--- config.mk ---
export PLATFORM = ihp-sg13g2
export DESIGN_NAME = intake_sequencer
export DESIGN_NICKNAME = d
export VERILOG_FILES = /design/src/rtl/intake_pkg.sv /design/src/rtl/intake_sequencer_scan_timer.sv /design/src/rtl/intake_sequencer.sv
export SDC_FILE = /design/constraint.sdc
export NUM_CORES = 1
export LEC_CHECK = 0
export ABC_AREA = 1
export BUFFER_PORTS_ARGS = -buffer_cell sg13g2_buf_2
export CORE_MARGIN = 25
export CORE_UTILIZATION = 55
export CTS_CLUSTER_DIAMETER = 60
export DETAILED_ROUTE_END_ITERATION = 10
export PLACE_DENSITY_LB_ADDON = 0.08
export SYNTH_ARGS = -nofsm -noshare
export SYNTH_HDL_FRONTEND = slang
export SYNTH_SLANG_ARGS = --single-unit
--- constraint.sdc ---
create_clock -name clock -period 2.2 [get_ports clock]
set_input_delay 0.22 -clock clock [delete_from_list [all_inputs] [get_ports clock]]
set_output_delay 0.22 -clock clock [all_outputs]
set_load 0.005 [all_outputs]
--- src/rtl/intake_pkg.sv ---
// Shared types and constants for the front-panel intake sequencer.
package intake_pkg;

  localparam int MAX_PAIRS  = 4;
  localparam int SLOT_IDX_W = 2;

  typedef enum logic [2:0] {
    IDLE     = 3'd0,
    CAP_A    = 3'd1,
    CAP_B    = 3'd2,
    CAP_C    = 3'd3,
    CAP_D    = 3'd4,
    PLAYBACK = 3'd5
  } state_t;

  // One stored entry: X nibble in the upper half, Y nibble in the lower half.
  typedef logic [7:0] slot_t;

  // (0,0) is the end-of-entry / clear marker.
  function automatic logic is_zero_pair(input logic [3:0] px, input logic [3:0] py);
    return (px == 4'd0) && (py == 4'd0);
  endfunction

  // Advance the playback index, wrapping over the stored slots only.
  function automatic logic [SLOT_IDX_W-1:0] next_scan_idx(
    input logic [SLOT_IDX_W-1:0] idx,
    input logic [2:0]            count
  );
    logic [2:0] last;
    last = count - 3'd1;
    if ({1'b0, idx} == last) begin
      return 2'd0;
    end else begin
      return idx + 2'd1;
    end
  endfunction

endpackage

--- src/rtl/intake_sequencer_scan_timer.sv ---
// Modulo-DIV counter; tick is high for the single clock the count sits at DIV-1.
module scan_timer #(
  parameter int DIV = 50_000_000
) (
  input  logic clock,
  input  logic reset,
  input  logic clear,
  input  logic enable,
  output logic tick
);

  localparam int CW = (DIV > 1) ? $clog2(DIV) : 1;
  localparam logic [CW-1:0] TERM = CW'(DIV - 1);

  logic [CW-1:0] count_r;

  assign tick = enable && !clear && (count_r == TERM);

  // Count while enabled, wrap at the terminal count, clear on request.
  always_ff @(posedge clock or posedge reset) begin
    if (reset) begin
      count_r <= '0;
    end else if (clear) begin
      count_r <= '0;
    end else if (enable) begin
      count_r <= tick ? '0 : count_r + {{(CW-1){1'b0}}, 1'b1};
    end else begin
      count_r <= count_r;
    end
  end

endmodule

--- src/rtl/intake_sequencer.sv ---
// Front-panel intake: captures up to four (X,Y) pairs on enter presses,
// then cycles through them for the hex displays until cleared by (0,0).
module intake_sequencer
  import intake_pkg::*;
#(
  parameter int SCAN_DIV = 50_000_000
) (
  input  logic       clock,
  input  logic       reset,
  input  logic [3:0] x,
  input  logic [3:0] y,
  input  logic       enter,
  output logic [2:0] state,
  output logic [2:0] pair_count,
  output logic       done,
  output logic [1:0] view_idx,
  output logic [3:0] view_x,
  output logic [3:0] view_y
);

  state_t                  state_r, state_nx_s;
  logic                    enter_q_r;
  logic [2:0]              pair_count_r, pair_count_nx_s;
  slot_t                   slots_r    [MAX_PAIRS];
  slot_t                   slots_nx_s [MAX_PAIRS];
  logic [SLOT_IDX_W-1:0]   view_idx_r, view_idx_nx_s;
  logic [3:0]              view_x_r, view_y_r;
  logic                    done_r;
  logic                    accept_s;
  logic                    zero_s;
  logic                    tick_s;
  logic                    scan_clear_s;
  logic [2:0]              cap_off_s;
  logic [SLOT_IDX_W-1:0]   cap_idx_s;
  logic [2:0]              last_s;

  assign accept_s     = enter && !enter_q_r;
  assign zero_s       = is_zero_pair(x, y);
  assign cap_off_s    = state_r - CAP_A;
  assign cap_idx_s    = cap_off_s[1:0];
  assign last_s       = pair_count_nx_s - 3'd1;
  // Hold the timer at zero outside playback and whenever playback is left.
  assign scan_clear_s = (state_r != PLAYBACK) || (state_nx_s != PLAYBACK);

  scan_timer #(.DIV(SCAN_DIV)) u_scan_timer (
    .clock  (clock),
    .reset  (reset),
    .clear  (scan_clear_s),
    .enable (state_r == PLAYBACK),
    .tick   (tick_s)
  );

  // Next state, slot store, pair count and presented index.
  always_comb begin
    state_nx_s      = state_r;
    pair_count_nx_s = pair_count_r;
    slots_nx_s      = slots_r;
    view_idx_nx_s   = view_idx_r;
    case (state_r)
      IDLE: begin
        state_nx_s = CAP_A;
      end
      CAP_A, CAP_B, CAP_C, CAP_D: begin
        if (accept_s) begin
          if (zero_s) begin
            // An empty entry is ignored; otherwise (0,0) closes the entry.
            if (pair_count_r == 3'd0) begin
              state_nx_s = state_r;
            end else begin
              state_nx_s = PLAYBACK;
            end
          end else begin
            slots_nx_s[cap_idx_s] = {x, y};
            if (pair_count_r == 3'd4) begin
              pair_count_nx_s = pair_count_r;
            end else begin
              pair_count_nx_s = pair_count_r + 3'd1;
            end
            if (state_r == CAP_D) begin
              state_nx_s = PLAYBACK;
            end else begin
              state_nx_s = state_t'(state_r + 3'd1);
            end
          end
        end else begin
          state_nx_s = state_r;
        end
      end
      PLAYBACK: begin
        if (accept_s && zero_s) begin
          for (int i = 0; i < MAX_PAIRS; i++) begin
            slots_nx_s[i] = 8'd0;
          end
          pair_count_nx_s = 3'd0;
          state_nx_s      = CAP_A;
        end else begin
          state_nx_s = PLAYBACK;
        end
      end
      default: begin
        state_nx_s = IDLE;
      end
    endcase

    if (state_nx_s == PLAYBACK) begin
      if (state_r != PLAYBACK) begin
        view_idx_nx_s = 2'd0;
      end else if (tick_s) begin
        view_idx_nx_s = next_scan_idx(view_idx_r, pair_count_r);
      end else begin
        view_idx_nx_s = view_idx_r;
      end
    end else begin
      // Live echo of the most recently written slot.
      if (pair_count_nx_s == 3'd0) begin
        view_idx_nx_s = 2'd0;
      end else begin
        view_idx_nx_s = last_s[1:0];
      end
    end
  end

  // State, store and registered display outputs.
  always_ff @(posedge clock or posedge reset) begin
    if (reset) begin
      state_r      <= IDLE;
      enter_q_r    <= 1'b0;
      pair_count_r <= 3'd0;
      view_idx_r   <= 2'd0;
      view_x_r     <= 4'd0;
      view_y_r     <= 4'd0;
      done_r       <= 1'b0;
      for (int i = 0; i < MAX_PAIRS; i++) begin
        slots_r[i] <= 8'd0;
      end
    end else begin
      state_r      <= state_nx_s;
      enter_q_r    <= enter;
      pair_count_r <= pair_count_nx_s;
      view_idx_r   <= view_idx_nx_s;
      view_x_r     <= slots_nx_s[view_idx_nx_s][7:4];
      view_y_r     <= slots_nx_s[view_idx_nx_s][3:0];
      done_r       <= (state_nx_s == PLAYBACK);
      for (int i = 0; i < MAX_PAIRS; i++) begin
        slots_r[i] <= slots_nx_s[i];
      end
    end
  end

  assign state      = state_r;
  assign pair_count = pair_count_r;
  assign done       = done_r;
  assign view_idx   = view_idx_r;
  assign view_x     = view_x_r;
  assign view_y     = view_y_r;

endmodule

==> results.cfg, run 1 <==
[floorplanning]
initial_core_util = 0.563
die_area_sq_mm = 0.0260
die_w_um = 161
die_height_um = 161
io_pins = 28
core_area_sq_mm = 0.0121
rows = 29
taps = 0

[global_routing]
grt_usage = 0.0659
grt_pass1_vias = 3220
grt_start_max_net_pins = 17
antenna_found_initial = 0
grt_pass1_wl_mm = 19.6
grt-ovfl-total = 0

[status]
status = complete, but fails checks
violations = fanout limit

[setup_path]
endpoint = view_x[3]
reg2reg_from = u_scan_timer.count_r[0]
worstSetupPathType = primary input to flip-flop
arrival_ns = 2.13
r2r_cells = 12
setup.worst_path.start_class = primary input
r2r_slack_ns = 0.33
worstSetupStartpoint = enter
cp_max_fo = 8
r2r-end = view_y[1]
crit_required_ns = 2.42
end_kind = flip-flop

[synth]
synth-simple-area-share = 0.296
synth_xor_area_frac = 0.00853
synth.mux.area_fraction = 0
synthDistinctLibCells = 25
synth_compound_area_frac = 0.0700
synth_comb_area_leader = simple AND/OR/NAND/NOR gates
syn_avg_cell_area_sq_um = 14.6
ys_warn_count = 1
syn_inst = 466
ys_ff_latch = 76
synth_seq_area_share = 0.547
synthesis.nets = 477
syn_area_sq_mm = 0.00681

[cts]
cts_tree = done
cts_buffers = 17
insertion_delay_ns = 0.34
htree_levels = 4
cts-resized-gates = 0
clock-root-buffer = buf_4
clock-sinks = 76
cts_buffer_depth = 2
path_clk_slew_ns = 0.03

[place]
gp_congestion = 0.477
dp_hpwl_mm = 9.21
port-buffer-count = 27

[sta]
drv_fanout = 1
fin_skew_ns = 0.00472
final_hold_viol_count = 0
slew_headroom = 0.859
max_freq_mhz = 525
period_minus_slack_ns = 1.91
slew_viol_final = 0
hold_slack_ns = 0.188
setup_viol = 0
setup_tns_ns = 0
fin_crit_sh = 0.866
worstMarginPinSlew_ns = 0.354
grt_setup_unrepaired = false

[drt]
postRouteAntennaNets = 0
wl_per_cell_um = 21.9
routed_wl_mm = 11.8
drc_errors = 0
vias_per_cell = 5.95
first_iter_violations = 178
vias = 3202
drtPass1Iterations = 4

[final_layout]
utilization = 0.632
areaGrowthSynthToFinish_pct = 12.3
layout-drive-gt1-share = 0.110
nets = 547
antennaDiodeCount = 0

[power]
p_int_mw = 3.59
seqPwrFrac = 0.515
p_switching_mw = 1.46
ir_drop_mv = 9.43
power_density_mw_per_mm2 = 660
swShare = 0.289
clkPwrFrac = 0.180
comb_power_share = 0.306
p_leak_nw = 318

[hold_path]
min_path_type = primary input to asynchronous set/reset pin

[run]
max-cap-violations = 0
## what timing repair did
item / in CTS / in global routing
setup buffers: 0 / 0
endpoints found under the hold margin: 1 / 0
hold buffers: 1 / 0
## placed cells by master, fill, tap and decap left out, types with 14 or more instances in the layout
cell / count
inv_1: 92
nor3_1: 30
o21ai_1: 21
buf_1: 27
nor2_1: 52
nand3_1: 34
a22oi_1: 14
nand2_1: 91
dfrbpq_1: 76
buf_2: 29
buf_8: 16
## sequential cells by signal (all words and copies together) (netlist names)
register,count
enter_q_r,1
u_scan_timer.count_r,26
view_x,4
view_y,4
pair_count,3
slots_r,32
done,1
state,3
view_idx,2
## synth_stat cells, drive strengths merged
| library cell | count | share of area |
|---|---|---|
| and3 | 1 | 0.0019 |
| nand3 | 34 | 0.045 |
| nor4 | 2 | 0.0032 |
| xnor2 | 4 | 0.0085 |
| dfrbpq | 76 | 0.55 |
| a22oi | 14 | 0.022 |
| a21oi | 12 | 0.016 |
| nand2b | 4 | 0.0053 |
| a21o | 2 | 0.0037 |
| nand3b | 1 | 0.0019 |
| inv | 89 | 0.071 |
| buf | 6 | 0.0075 |
| nand4 | 8 | 0.013 |
| and2 | 4 | 0.0053 |
| nor2 | 53 | 0.057 |
| nand2 | 96 | 0.11 |
| o21ai | 21 | 0.028 |
| nor3 | 35 | 0.052 |
| nor2b | 4 | 0.0059 |
## worst max-delay path, stage by stage
cell and delay [ns]:
dlygate4sd3_1 0.35, buf_2 0.07, nor2b_1 0.11, inv_1 0.07
nor2_1 0.11, nand2_1 0.12, inv_1 0.09, nand2_1 0.08
nand2b_1 0.05, nand2_1 0.11, a21oi_1 0.12, nand2_2 0.15
nand2_2 0.09, buf_1 0.18, nand2_1 0.08, nand2_1 0.04
nand2_1 0.05, nand2_1 0.04
## metal layers
layer / wire length (um) / up-vias / track usage
Metal5: 0 / - / 0
Metal4: 275 / 0 / 0.000174
Metal3: 5080 / 65 / 0.0997
Metal2: 6450 / 1450 / 0.172
Metal1: - / 1687 / -
## metrics by stage
| stage | instance area [sq um] | power (mW) | cells | setup WS (ns) |
|---|---|---|---|---|
| 2_1_floorplan | 6810 | 3.65 | 466 | 0.451 |
| 3_3_place_gp | 7220 | 4.12 | 516 | 0.295 |
| 3_5_place_dp | 7220 | 4.15 | 516 | 0.238 |
| 4_1_cts | 7650 | 5.07 | 538 | 0.317 |
| 5_1_grt | 7650 | 5.38 | 538 | 0.0279 |
| 6_report | 7650 | 5.05 | 538 | 0.294 |
## cells by family (layout without fill, tap and decap cells)
| group | after synthesis | in the layout |
|---|---|---|
| buffers and inverters | 95 | 167 |
| AND/OR/NAND/NOR | 242 | 242 |
| flip-flops | 76 | 76 |
| XOR/XNOR | 4 | 4 |
| AO/OA/AOI/OAI | 49 | 49 |
## cell type report
type                       count  area [sq um]
fill                         612          4460
sequential                    76          3720
multi-input combinational    295          2550
inverter                      89           486
timing repair buffer          57           475
clock buffer                  17           392
clock inverter                 4          21.8
## how the worst min path moves through the flow
stage,slack [ns],endpoint,start,cells past startpoint
2_1_floorplan,0.25,enter_q_r,enter,0
3_3_place_gp,0.27,u_scan_timer.count_r[0],u_scan_timer.count_r[0],1
3_5_place_dp,0.28,u_scan_timer.count_r[0],u_scan_timer.count_r[0],1
4_1_cts,0.18,slots_r[18],reset,2
5_1_grt,0.19,slots_r[18],reset,2
6_report,0.19,slots_r[18],reset,2
## power by group through the flow
stage	sequential [mW]	clock [mW]	combinational [mW]
finish	2.60	0.906	1.54
global route	2.62	0.987	1.77
CTS	2.60	0.925	1.55
detailed placement	2.62	0	1.53
global placement	2.61	0	1.51
floorplan	2.60	0	1.05
No activity file was read; power rests on OpenSTA's default activity.
==> run 2: changes to the inputs <==
--- a/config.mk
+++ b/config.mk
@@ -5,13 +5,13 @@
 export SDC_FILE = /design/constraint.sdc
 export NUM_CORES = 1
 export LEC_CHECK = 0
-export ABC_AREA = 1
 export BUFFER_PORTS_ARGS = -buffer_cell sg13g2_buf_2
 export CORE_MARGIN = 25
 export CORE_UTILIZATION = 55
 export CTS_CLUSTER_DIAMETER = 60
 export DETAILED_ROUTE_END_ITERATION = 10
 export PLACE_DENSITY_LB_ADDON = 0.08
+export RECOVER_POWER = 25
 export SYNTH_ARGS = -nofsm -noshare
 export SYNTH_HDL_FRONTEND = slang
 export SYNTH_SLANG_ARGS = --single-unit
==> run 2 against run 1 <==
- the flow still finishes with violations (fanout limit)
- sequential share of layout area decreased by 0.069 points
- power down 4.4%
- die area increased by 0.40%
- hold slack got worse by 0.081 ns
- final area rose by 0.14%
- global-route usage fell by 0.093 points
- register-to-register slack got worse by 0.05 ns
- via count is 9.0% lower
- flip-flop and latch count unchanged
- clock-buffer cell count unchanged
- largest cell class unchanged
==> results.cfg, run 2 <==
[setup_path]
reg2reg_from = u_scan_timer.count_r[13]
worstSetupPathType = primary input to flip-flop
end_kind = flip-flop
endpoint = view_y[2]
worstSetupStartpoint = enter
r2r-end = view_y[2]
r2r_slack_ns = 0.28
arrival_ns = 2.22
setup.worst_path.start_class = primary input
cp_max_fo = 7
r2r_cells = 8
crit_required_ns = 2.42

[final_layout]
areaGrowthSynthToFinish_pct = 11.8
fillers = 606
multiInputGateArea_sq_mm = 0.00290
layout_commonest_cell = dfrbpq_1
layout-drive-gt1-share = 0.110
antennaDiodeCount = 0
mostFrequentLayoutCells = dfrbpq_1 (76), nand2_1 (42), nor2_1 (37)
largest_register_ffs = 32
top_register = slots_r
nets = 456
ff_latch_area_sq_mm = 0.00372
reg_top3 = slots_r: 32 flops, u_scan_timer.count_r: 26 flops
stdcell_count = 447

[floorplanning]
io_pins = 28
die_height_um = 162
taps = 0
die_area_sq_mm = 0.0261
initial_core_util = 0.563
die_w_um = 162
rows = 29
core_area_sq_mm = 0.0122

[cts]
clock-sinks = 76
htree_levels = 4
cts_setup_buffers = 0
cts_buffers = 17
cts-resized-gates = 0
cts_tree = done
cts_buffer_depth = 2
insertion_delay_ns = 0.33
clock-root-buffer = buf_4
path_clk_slew_ns = 0.03

[status]
violations = fanout limit
status = complete, but fails checks

[synth]
synth_area_leaders = dfrbpq_1 (54%), mux2_1 (9.3%), nand2_1 (4.5%)
synth.most_common_cell = dfrbpq_1
synth_seq_area_share = 0.544
synthDistinctLibCells = 30
syn_avg_cell_area_sq_um = 18.2
synthFlopType = dfrbpq_1
synth.largest_area_cell = dfrbpq_1
synth_top_area_frac = 0.544
syn_area_sq_mm = 0.00685
ys_warn_count = 1
syn_inst = 377
ys_ff_latch = 76
yosys-top-cells-count = dfrbpq_1 (76), nand2_1 (42), nor2_1 (37)
synthesis.nets = 388

[global_routing]
grt_pass1_wl_mm = 19.3
grt_start_max_net_pins = 17
grt_use_metal2 = 0.179
grt_usage = 0.0650
grt_use_metal3 = 0.0904
antenna_found_initial = 0
grt_pass1_vias = 2944
metal4_usage = 0.000868
grt-ovfl-total = 0
top_usage_layer = Metal2

[sta]
final_hold_viol_count = 0
worstMarginPinSlew_ns = 0.399
fin_crit_sh = 0.910
fin_skew_ns = 0.00325
drv_fanout = 1
max_freq_mhz = 500
period_minus_slack_ns = 2.00
grt_setup_unrepaired = false
setup_viol = 0
slew_headroom = 0.841
slew_viol_final = 0
setup_tns_ns = 0

[place]
dp_hpwl_mm = 8.83
port-buffer-count = 27
dp.cells = 425
gp_congestion = 0.467

[power]
power_density_mw_per_mm2 = 630
p_leak_nw = 324
clkPwrFrac = 0.188
p_int_mw = 3.68
ir_drop_mv = 6.47
seqPwrFrac = 0.532
swShare = 0.237
comb_power_share = 0.279
p_switching_mw = 1.14

[hold_path]
min_path_type = primary input to flip-flop

[drt]
vias = 2915
vias_per_cell = 6.52
postRouteAntennaNets = 0
wl_per_cell_um = 26.3
first_iter_violations = 200
drc_errors = 0
drtPass1Iterations = 4
routed_wl_mm = 11.8

[run]
max-cap-violations = 0
## run 2: cell count changes after synthesis, moves of 5 or more
cell	previous run	this run
a22oi_1	14	2
buf_1	5	10
inv_1	88	19
mux2_1	0	35
nand2_1	91	42
nand3_1	34	16
nor2_1	52	37
nor2b_1	3	9
nor3_1	30	8
nor4_1	2	9
o21ai_1	21	28
xnor2_1	4	11
xor2_1	0	16
## run 2: layer usage
metal,routed length (um),up-vias
Metal2,6760,1350
Metal1,-,1492
Metal3,4620,73
Metal5,0,-
Metal4,383,0
## run 2: power groups by stage
stage	clock network (mW)	registers [mW]	logic, mW
4_1_cts	0.929	2.57	1.36
5_1_grt	0.991	2.60	1.50
6_report	0.909	2.57	1.35
3_3_place_gp	0	2.58	1.34
2_1_floorplan	0	2.55	1.03
3_5_place_dp	0	2.59	1.36
## run 2: logic make-up after synthesis
logic type / count (synthesis) / synth area share
simple gates: 155 / 0.201
flops: 76 / 0.544
compound gates: 51 / 0.0721
buf+inv: 33 / 0.0331
xor+xnor: 27 / 0.0572
mux: 35 / 0.0927
## run 2: how the worst min path moves through the flow
stage	startpoint	endpoint	slack (ns)	cells past startpoint
floorplan	enter	enter_q_r	0.25	0
global placement	slots_r[21]	slots_r[21]	0.28	2
detailed placement	slots_r[17]	slots_r[17]	0.29	2
CTS	x[0]	slots_r[12]	0.09	3
global route	y[3]	slots_r[11]	0.08	3
finish	x[0]	slots_r[12]	0.11	3
## run 2: area by class of cell
cell class              instances  area share
clock inverters                 4     0.00284
multi-input cells             268       0.378
clock buffers                  17      0.0512
repair buffers                 63      0.0678
inverters                      19      0.0135
flip-flops and latches         76       0.486
## run 2: worst max-delay path, cell delays in order
cell and delay (ns):
dlygate4sd3_1 0.34, buf_1 0.08, nand2b_1 0.18, a21oi_1 0.28, a221oi_1 0.13, nand3b_1 0.12
a22oi_1 0.33, buf_1 0.22, mux2_1 0.19, mux2_1 0.11
## run 2: stage by stage
step	hold slack, ns	area, sq um	utilization	power (mW)	setup WS (ns)
floorplan	0.252	6850	-	3.58	0.451
global placement	0.284	7230	0.595	3.92	0.206
detailed placement	0.292	7230	0.595	3.95	0.133
CTS	0.0891	7660	0.630	4.86	0.217
global route	0.0838	7660	0.630	5.09	0.0931
finish	0.106	7660	0.630	4.83	0.198
## run 2: what timing repair did
item	in CTS	in global routing
hold buffers	1	0
endpoints found under the hold margin	1	0
endpoints found under the setup margin	0	0
